**src/rtl/calc_pkg.sv**
```systemverilog
// Shared constants, state encoding and command bundle for calc_ctrl.
package calc_pkg;

  localparam logic [4:0] OP_ADD = 5'h01;
  localparam logic [4:0] OP_SUB = 5'h02;
  localparam logic [4:0] OP_MUL = 5'h04;
  localparam logic [4:0] OP_DIV = 5'h08;

  localparam logic [3:0] DT_UNSIGNED = 4'h1;
  localparam logic [3:0] DT_SIGNED   = 4'h2;

  localparam logic [7:0] CH_CR = 8'h0D;
  localparam logic [7:0] CH_LF = 8'h0A;
  localparam logic [7:0] CH_E  = 8'h45;
  localparam logic [7:0] CH_R  = 8'h52;

  typedef enum logic [2:0] {
    ST_IDLE,
    ST_ISSUE,
    ST_WAIT,
    ST_SEND,
    ST_ERR
  } state_e;

  typedef struct packed {
    logic [3:0]  dtype;
    logic [4:0]  op;
    logic [15:0] a;
    logic [15:0] b;
  } cmd_t;

  function automatic logic cmd_ok(
    input logic [4:0]  op,
    input logic [15:0] b
  );
    logic known;
    known = (op == OP_ADD) || (op == OP_SUB) ||
            (op == OP_MUL) || (op == OP_DIV);
    return known && !((op == OP_DIV) && (b == 16'h0));
  endfunction

endpackage

```
**src/rtl/calc_ctrl_nibble_to_ascii.sv**
```systemverilog
// Combinational 4-bit value to uppercase hex ASCII character.
module nibble_to_ascii (
  input  logic [3:0] nib,
  output logic [7:0] ch
);

  always_comb begin
    ch = 8'h00;
    unique case (1'b1)
      (nib < 4'd10):  ch = 8'h30 + {4'h0, nib};
      (nib >= 4'd10): ch = 8'h37 + {4'h0, nib};
      default:        ch = 8'h00;
    endcase
  end

endmodule

```
**src/rtl/calc_ctrl.sv**
```systemverilog
// Calculator sequencer: decoder -> ALU handshake -> hex/ERR
// string out to the UART TX byte interface.
module calc_ctrl
  import calc_pkg::*;
#(
  parameter int TIMEOUT = 64
) (
  input  logic        clk,
  input  logic        n_rst,
  input  logic        dec_done,
  input  logic [3:0]  dec_dtype,
  input  logic [4:0]  dec_op,
  input  logic [15:0] dec_src1,
  input  logic [15:0] dec_src2,
  output logic        alu_start,
  output logic [4:0]  alu_op,
  output logic        alu_signed,
  output logic [15:0] alu_a,
  output logic [15:0] alu_b,
  input  logic        alu_done,
  input  logic [31:0] alu_result,
  output logic [7:0]  tx_data,
  output logic        tx_valid,
  input  logic        tx_ready,
  output logic        busy,
  output logic        lost,
  output logic        timeout
);

  localparam int TO_W = $clog2(TIMEOUT + 1);
  localparam logic [TO_W-1:0] TO_LAST = TO_W'(TIMEOUT - 1);

  state_e          state_q, state_d;
  cmd_t            cmd_q, cmd_d;
  logic [31:0]     res_q, res_d;
  logic [3:0]      idx_q, idx_d;
  logic [TO_W-1:0] timer_q, timer_d;
  logic            lost_q, lost_d;
  logic            timeout_q, timeout_d;

  logic            in_send;
  logic            in_err;
  logic [4:0]      sh;
  logic [31:0]     res_sh;
  logic [7:0]      hex_ch;
  logic [7:0]      tx_byte;

  always_ff @(posedge clk or negedge n_rst) begin
    if (!n_rst) begin
      state_q   <= ST_IDLE;
      cmd_q     <= '0;
      res_q     <= '0;
      idx_q     <= '0;
      timer_q   <= '0;
      lost_q    <= 1'b0;
      timeout_q <= 1'b0;
    end else begin
      state_q   <= state_d;
      cmd_q     <= cmd_d;
      res_q     <= res_d;
      idx_q     <= idx_d;
      timer_q   <= timer_d;
      lost_q    <= lost_d;
      timeout_q <= timeout_d;
    end
  end

  always_comb begin
    state_d   = state_q;
    cmd_d     = cmd_q;
    res_d     = res_q;
    idx_d     = idx_q;
    timer_d   = timer_q;
    timeout_d = 1'b0;
    lost_d    = dec_done && (state_q != ST_IDLE);
    unique case (state_q)
      ST_IDLE: begin
        if (dec_done) begin
          cmd_d.dtype = dec_dtype;
          cmd_d.op    = dec_op;
          cmd_d.a     = dec_src1;
          cmd_d.b     = dec_src2;
          idx_d       = 4'd0;
          state_d     = cmd_ok(dec_op, dec_src2) ?
                        ST_ISSUE : ST_ERR;
        end
      end
      ST_ISSUE: begin
        timer_d = '0;
        state_d = ST_WAIT;
      end
      ST_WAIT: begin
        timer_d = timer_q + 1'b1;
        // a done arriving on the expiry cycle still wins
        if (alu_done) begin
          res_d   = alu_result;
          idx_d   = 4'd0;
          state_d = ST_SEND;
        end else if (timer_q == TO_LAST) begin
          timeout_d = 1'b1;
          idx_d     = 4'd0;
          state_d   = ST_ERR;
        end
      end
      ST_SEND: begin
        if (tx_ready) begin
          if (idx_q == 4'd9) begin
            idx_d   = 4'd0;
            state_d = ST_IDLE;
          end else begin
            idx_d = idx_q + 4'd1;
          end
        end
      end
      ST_ERR: begin
        if (tx_ready) begin
          if (idx_q == 4'd4) begin
            idx_d   = 4'd0;
            state_d = ST_IDLE;
          end else begin
            idx_d = idx_q + 4'd1;
          end
        end
      end
      default: state_d = ST_IDLE;
    endcase
  end

  assign in_send = (state_q == ST_SEND);
  assign in_err  = (state_q == ST_ERR);
  assign sh      = 5'd28 - {idx_q[2:0], 2'b00};
  assign res_sh  = res_q >> sh;

  nibble_to_ascii u_hex (
    .nib (res_sh[3:0]),
    .ch  (hex_ch)
  );

  always_comb begin
    tx_byte = 8'h00;
    unique case (1'b1)
      in_send && !idx_q[3]:         tx_byte = hex_ch;
      in_send && (idx_q == 4'd8):   tx_byte = CH_CR;
      in_send && (idx_q == 4'd9):   tx_byte = CH_LF;
      in_err && (idx_q == 4'd0):    tx_byte = CH_E;
      in_err && (idx_q == 4'd1):    tx_byte = CH_R;
      in_err && (idx_q == 4'd2):    tx_byte = CH_R;
      in_err && (idx_q == 4'd3):    tx_byte = CH_CR;
      in_err && (idx_q == 4'd4):    tx_byte = CH_LF;
      default:                      tx_byte = 8'h00;
    endcase
  end

  assign alu_start  = (state_q == ST_ISSUE);
  assign alu_op     = cmd_q.op;
  assign alu_signed = (cmd_q.dtype == DT_SIGNED);
  assign alu_a      = cmd_q.a;
  assign alu_b      = cmd_q.b;
  assign tx_valid   = in_send || in_err;
  assign tx_data    = tx_byte;
  assign busy       = (state_q != ST_IDLE);
  assign lost       = lost_q;
  assign timeout    = timeout_q;

endmodule

```
**config.mk**
```make
export PLATFORM = asap7
export DESIGN_NAME = calc_ctrl
export DESIGN_NICKNAME = d
export VERILOG_FILES = /design/src/rtl/calc_pkg.sv /design/src/rtl/calc_ctrl_nibble_to_ascii.sv /design/src/rtl/calc_ctrl.sv
export SDC_FILE = /design/constraint.sdc
export NUM_CORES = 1
export LEC_CHECK = 0
export BUFFER_PORTS_ARGS = -buffer_cell BUFx2_ASAP7_75t_R
export CELL_PAD_IN_SITES_DETAIL_PLACEMENT = 2
export CELL_PAD_IN_SITES_GLOBAL_PLACEMENT = 2
export CORE_MARGIN = 2
export CORE_UTILIZATION = 32
export CORNER = BC
export DETAILED_ROUTE_END_ITERATION = 8
export GPL_TIMING_DRIVEN = 0
export MAX_ROUTING_LAYER = M5
export PLACE_DENSITY = 0.77
export SYNTH_ARGS = -nofsm -noshare
export SYNTH_HDL_FRONTEND = slang
export SYNTH_HIERARCHICAL = 1
export SYNTH_MINIMUM_KEEP_SIZE = 0
export SYNTH_SLANG_ARGS = --single-unit
export TNS_END_PERCENT = 5
```
**constraint.sdc**
```tcl
# times in ps, capacitances in fF
create_clock -name clk -period 240 [get_ports clk]
set_input_delay 48 -clock clk [delete_from_list [all_inputs] [get_ports clk]]
set_output_delay 48 -clock clk [all_outputs]
set_load 2 [all_outputs]
```
* Yosys cells after proc, flatten, opt, wreduce, memory -nomap -nowiden
Cells that the tools add are included.
Storage, ports and cells: register bits 89, memory bits (read-only) 0, bits of input ports 78, memories kept 0, latch bits 0, bits in writable memories 0, output and inout port bits 51
Cells by class: muxes and demuxes 23, shift-type cells 1, magnitude comparators 2, reduce and logical (&&, ||, !) cells 30, $add $sub $neg 5, bitwise gates (word level) 0, multiply operators 0, equality and inequality tests 22, divide/modulo/power cells 0
Operator list (count):
- case mux 8 bit (5 select lines) | 1
- >> shifter 32 x 5 -> 4 bit | 1
- two-way mux 4 bit | 7
- two-way mux 3 bit | 8
- zero test 16 bit | 1
- case mux 4 bit (4 select lines) | 1
- case mux 8 bit (2 select lines) | 1
- case mux 3 bit (5 select lines) | 1
- adder 6 x 4 -> 7 bit, first input constant | 2
- case mux 7 bit (2 select lines) | 1
- == test 4 x 2 -> 1 bit, second input constant | 3
- logical AND 1 bit | 11
- == test 4 bit, second input constant | 2
- adder 7 x 1 -> 7 bit, second input constant | 1
- == test 7 x 6 -> 1 bit, second input constant | 1
- == test 3 x 2 -> 1 bit, second input constant | 2
- != test 2 bit, second input constant | 3
- AND reduction 6 bit | 1
- OR reduction 2 bit | 3
- == test 5 x 1 -> 1 bit, second input constant | 1
- == test 5 x 2 -> 1 bit, second input constant | 1
- == test 5 x 3 -> 1 bit, second input constant | 1
- == test 5 x 4 -> 1 bit, second input constant | 1
- AND reduction 5 bit | 1
- 19 further kinds | 27

* Longest topological paths before layout
depth in word-level cells 8, depth in mapped cells 11

* Cells and area by module
The synthesis kept the hierarchy.
By module, submodules not included:
- calc_ctrl | cells an instance 524, times used 1, area each 70.071 um^2
- nibble_to_ascii | cells an instance 14, times used 1, area each 1.166 um^2

* Worst setup path before layout
No wires, ideal clock.
path type reg2out, start point register idx_q[0], end point output tx_data[1], stages on the path, launching flop included 12, data arrival time 229.1 ps, slack -37.1 ps, cells stage by stage DFFASRHQNx1 -> BUFx2 -> INVx1 -> NAND2x1 -> OA222x2 -> AND2x2 -> AOI21x1 -> INVx2 -> NAND2x1 -> AO21x1 -> AND2x2 -> OR4x1
On the way: word-level cells in the longest chain between the ends 5, elaborated cells between the ends (all ways) 25
Ends and longest elaborated chain:
- start: declaration | RTL line calc_ctrl.sv:36 | logic [3:0] idx_q, idx_d;
- start signal: assignment | RTL line calc_ctrl.sv:61 | idx_q <= idx_d;
- subtractor 5 bit (*) | RTL line calc_ctrl.sv:131 | assign sh = 5'd28 - {idx_q[2:0], 2'b00};
- >> shifter 32 x 5 -> 4 bit (*) | RTL line calc_ctrl.sv:132 | assign res_sh = res_q >> sh;
- named net res_sh[0] | RTL line calc_ctrl.sv:44 | logic [31:0] res_sh;
- adder 6 x 4 -> 7 bit, or another cell as far along | RTL line calc_ctrl_nibble_to_ascii.sv:11 | (nib >= 4'd10): ch = 8'h37 + {4'h0, nib};
- case mux 8 bit (2 select lines) (*) | RTL line calc_ctrl_nibble_to_ascii.sv:9 | unique case (1'b1)
- named net hex_ch[1] | RTL line calc_ctrl.sv:45 | logic [7:0] hex_ch;
- case mux 8 bit (5 select lines) (*) | RTL line calc_ctrl.sv:141 | unique case (1'b1)
- end: declaration | RTL line calc_ctrl.sv:22 | output logic [7:0] tx_data,
Mark *: on every way through the listed nets, which the timed path passes. The rest lies on a longest branch.

* Worst setup path in the final report
start point register idx_q[1], end point output tx_data[1]
The elaborated chain is that of the path after synthesis.

==> flow_summary_export.csv <==
group,metric,value,unit
floorplan,dieArea,358,µm²
hold_path,min_path_type,"in2async",
critical_path,endpoint_kind,"output pin",
critical_path,critical_path.slowest_cell,"DFFASRHQNx1",
critical_path,crit_type,"reg2out",
run,cap_violations,0,
logic_synthesis,syn-mean-instance-area,0.132,µm²
critical_path,max_stage_delay,45,ps
floorplan,ios,129,
clock_network,clockRootBuffer,"BUFx4",
logic_synthesis,synthArstFlopShare,100,%
critical_path,path_delay_family,"simple AND/OR/NAND/NOR gates",
status,violations,"setup timing",
clock_network,cts_buffers,9,
critical_path,cp_num_buf_inv,4,
routing,viasPerCell,6.24,
clock_network,cts_hold_buffers,0,
clock_network,clock_path_buffers,2,
cells_and_area,register_area,33.7,µm²
sta,setup_ws,-98.9,ps
pwr,peakVddDrop,7.36,mV
sta,fin_crit_sh,141,%
sta,hold_violations,0,
placement,io_buffers,127,
status,run_status,"finished, violations left",
routing,drc,0,
logic_synthesis,synth_cells,538,
logic_synthesis,synth_top_flop_cell,"DFFASRHQNx1",
clock_network,clk_latency,48,ps
floorplan,fp.dieW,18.9,µm
critical_path,cp.arrival,291,ps
floorplan,initial_core_util,32.9,%
clock_network,clock_sinks,89,
global_routing,grt_usage,8.45,%
clock_network,path_clk_slew,20,ps
global_routing,grt_pass1_wl,3000,µm
sta,tightest_slew,107,ps
cells_and_area,final_common_cell,"BUFx2",
logic_synthesis,ys_types,35,
sta,maxSlewViolCount,0,
critical_path,worstPathRequired,192,ps
routing,drtPass1Iterations,3,
pwr,p_leak,44.8,nW
logic_synthesis,netlist_area,71.2,µm²
critical_path,crit_fanout,10,
clock_network,cts_tree,"built",
sta,skew,3.38,ps
sta,rsz0062_at_grt,"true",
critical_path,cpMostUsedCell,"AO21x1",
cells_and_area,fillers,1432,
floorplan,core,217,µm²
cells_and_area,final_nets,848,
logic_synthesis,synthTopCellsByArea,"DFFASRHQNx1, AO21x1, NOR2x1, BUFx2, INVx1",
global_routing,overflow,0,
routing,drt-total-wl,1950,µm
logic_synthesis,yosys.area.top_type,"DFFASRHQNx1",
routing,drtIter0Drc,104,
cells_and_area,syn_to_final_growth,27.6,%
critical_path,startpoint,"idx_q[1]$_DFFE_PN0P_",
critical_path,r2r-start,"timer_q[2]$_DFFE_PN0P_",
routing,detail-route-antenna-nets,0,
placement,routabilityCongestion,0.588,
cells_and_area,multi_input_area,29.6,µm²
cells_and_area,n_antenna_cell,0,
floorplan,chipHeight,18.9,µm
pwr,power_density,36300,mW/mm²
cells_and_area,layout_common_cells,"BUFx2, AO21x1, DFFASRHQNx1, TIEHIx1, NOR2x1",
sta,hold_ws,7.88,ps
global_routing,grt_max_degree,90,
global_routing,first_global_vias,5641,
floorplan,num_rows,54,
clock_network,h-tree-depth,3,
critical_path,cp_cell_sequence,"BUFx6f -> BUFx12f -> AND2x4 -> AO21x1 -> OA222x2 -> AOI21x1 -> INVx2 -> AND4x1 -> AO21x1 -> AND2x2 -> OR4x1 -> BUFx3",
sta,setup_viol,7,
placement,dp.final_hpwl,1540,µm
logic_synthesis,yosysWarnings,33,
routing,vias,5497,
logic_synthesis,yosysTopAreaCellShare,47.4,%
sta,finalCriticalPeriod,339,ps
routing,wl_per_cell,2.22,µm
sta,timing.fmax,2950,MHz
logic_synthesis,ys_ff_latch,89,
sta,relSlewSlack,66.6,%
cells_and_area,final_layout_size_suffix_gt1_share,36.4,%
critical_path,crit_path_start_kind,"register",
sta,setup-tns-final,-571,ps
logic_synthesis,ys_seq_area_share,47.4,%
## routing by layer
metal | global-route usage [%] | wire length, µm | vias up
M7 | - | 0 | -
M6 | - | 0 | 0
M3 | 12.4 | 908 | 260
M4 | 1.79 | 129 | 98
M5 | 3.42 | 146 | 0
M2 | 14.2 | 768 | 3043
M1 | - | - | 2096
## where the power goes
group	total, W	internal, W	switching [W]
Combinational	0.00189	0.000994	0.000900
Sequential	0.00108	0.000892	0.000186
Clock	0.000324	0.000134	0.000190
## worst register-to-register path, stage delays in order, from the launching register on
cell,delay [ps]
DFFASRHQNx1,54
OR5x1,46
OR3x2,34
AOI221x1,23
AND5x1,33
AO21x1,12
## cells in the mapped netlist (3+ instances only)
master,n
INVx1,72
AND2x2,28
AO21x1,98
BUFx3,7
BUFx2,55
OR2x2,6
AOI22x1,3
AO32x1,7
AND4x1,6
OR4x1,7
OAI21x1,8
OR3x1,9
NOR2x1,71
OA211x2,12
OA21x2,9
OR5x1,3
DFFASRHQNx1,89
NAND2x1,14
AND3x1,14
## area by class of cell
cell class | instances | share of cell area (%)
timing repair buffer | 133 | 11.3
multi-input combinational | 309 | 32.6
clock buffer | 12 | 1.43
tie | 90 | 4.33
clock inverter | 2 | 0.192
sequential | 89 | 37.1
inverter | 74 | 3.67
buffer | 64 | 5.87
tap | 108 | 3.46
## what timing repair did
action / in CTS / in global routing
endpoints found under the hold margin: 0 / 0
endpoints found under the setup margin: 8 / 8
pin swaps: 0 / 1
setup buffers: 4 / 0
resized for setup: 12 / 7
## flip-flops by register name, summed over array words and instances, names as in the netlist
name and count:
state_q 3, alu_a 16, alu_b 16, idx_q 4, timer_q 7, cmd_q 4
alu_op 5, res_q 32, timeout 1, lost 1
## path summary, 6_finish.rpt
check | end | slack (ps) | depth (start not counted)
max in group asynchronous | alu_op[3]$_DFFE_PN0P_ | 131 | 3
min in group clk | alu_a[11]$_DFFE_PN0P_ | 9 | 2
worst min-delay path | res_q[25]$_DFFE_PN0P_ | 8 | 1
worst min register to register | res_q[6]$_DFFE_PN0P_ | 49 | 2
worst max-delay path | tx_data[1] | -99 | 12
worst max register to register | idx_q[3]$_DFFE_PN0P_ | 26 | 5
## kinds of logic after synthesis
logic type | Yosys count | synth area share [%]
AO/OA/AOI/OAI | 144 | 19.9
flip-flops | 89 | 47.4
other | 2 | 0.123
buffers and inverters | 138 | 11.5
XOR/XNOR | 2 | 0.471
AND/OR/NAND/NOR | 163 | 20.7
## stage by stage
stage	setup slack, ps	std cells	instance area (µm²)	total power, W	utilization [%]
final	-98.9	881	90.9	0.00330	42.0
after global routing	-109	881	90.9	0.00344	42.0
after CTS	-99.5	879	90.0	0.00331	41.6
after detailed placement	-53.3	861	87.9	0.00294	40.6
after global placement	-52.0	861	87.9	0.00290	40.6
after floorplan	-23.4	626	75.5	0.00253	-
Note: power is estimated with default switching activity, not from simulation.
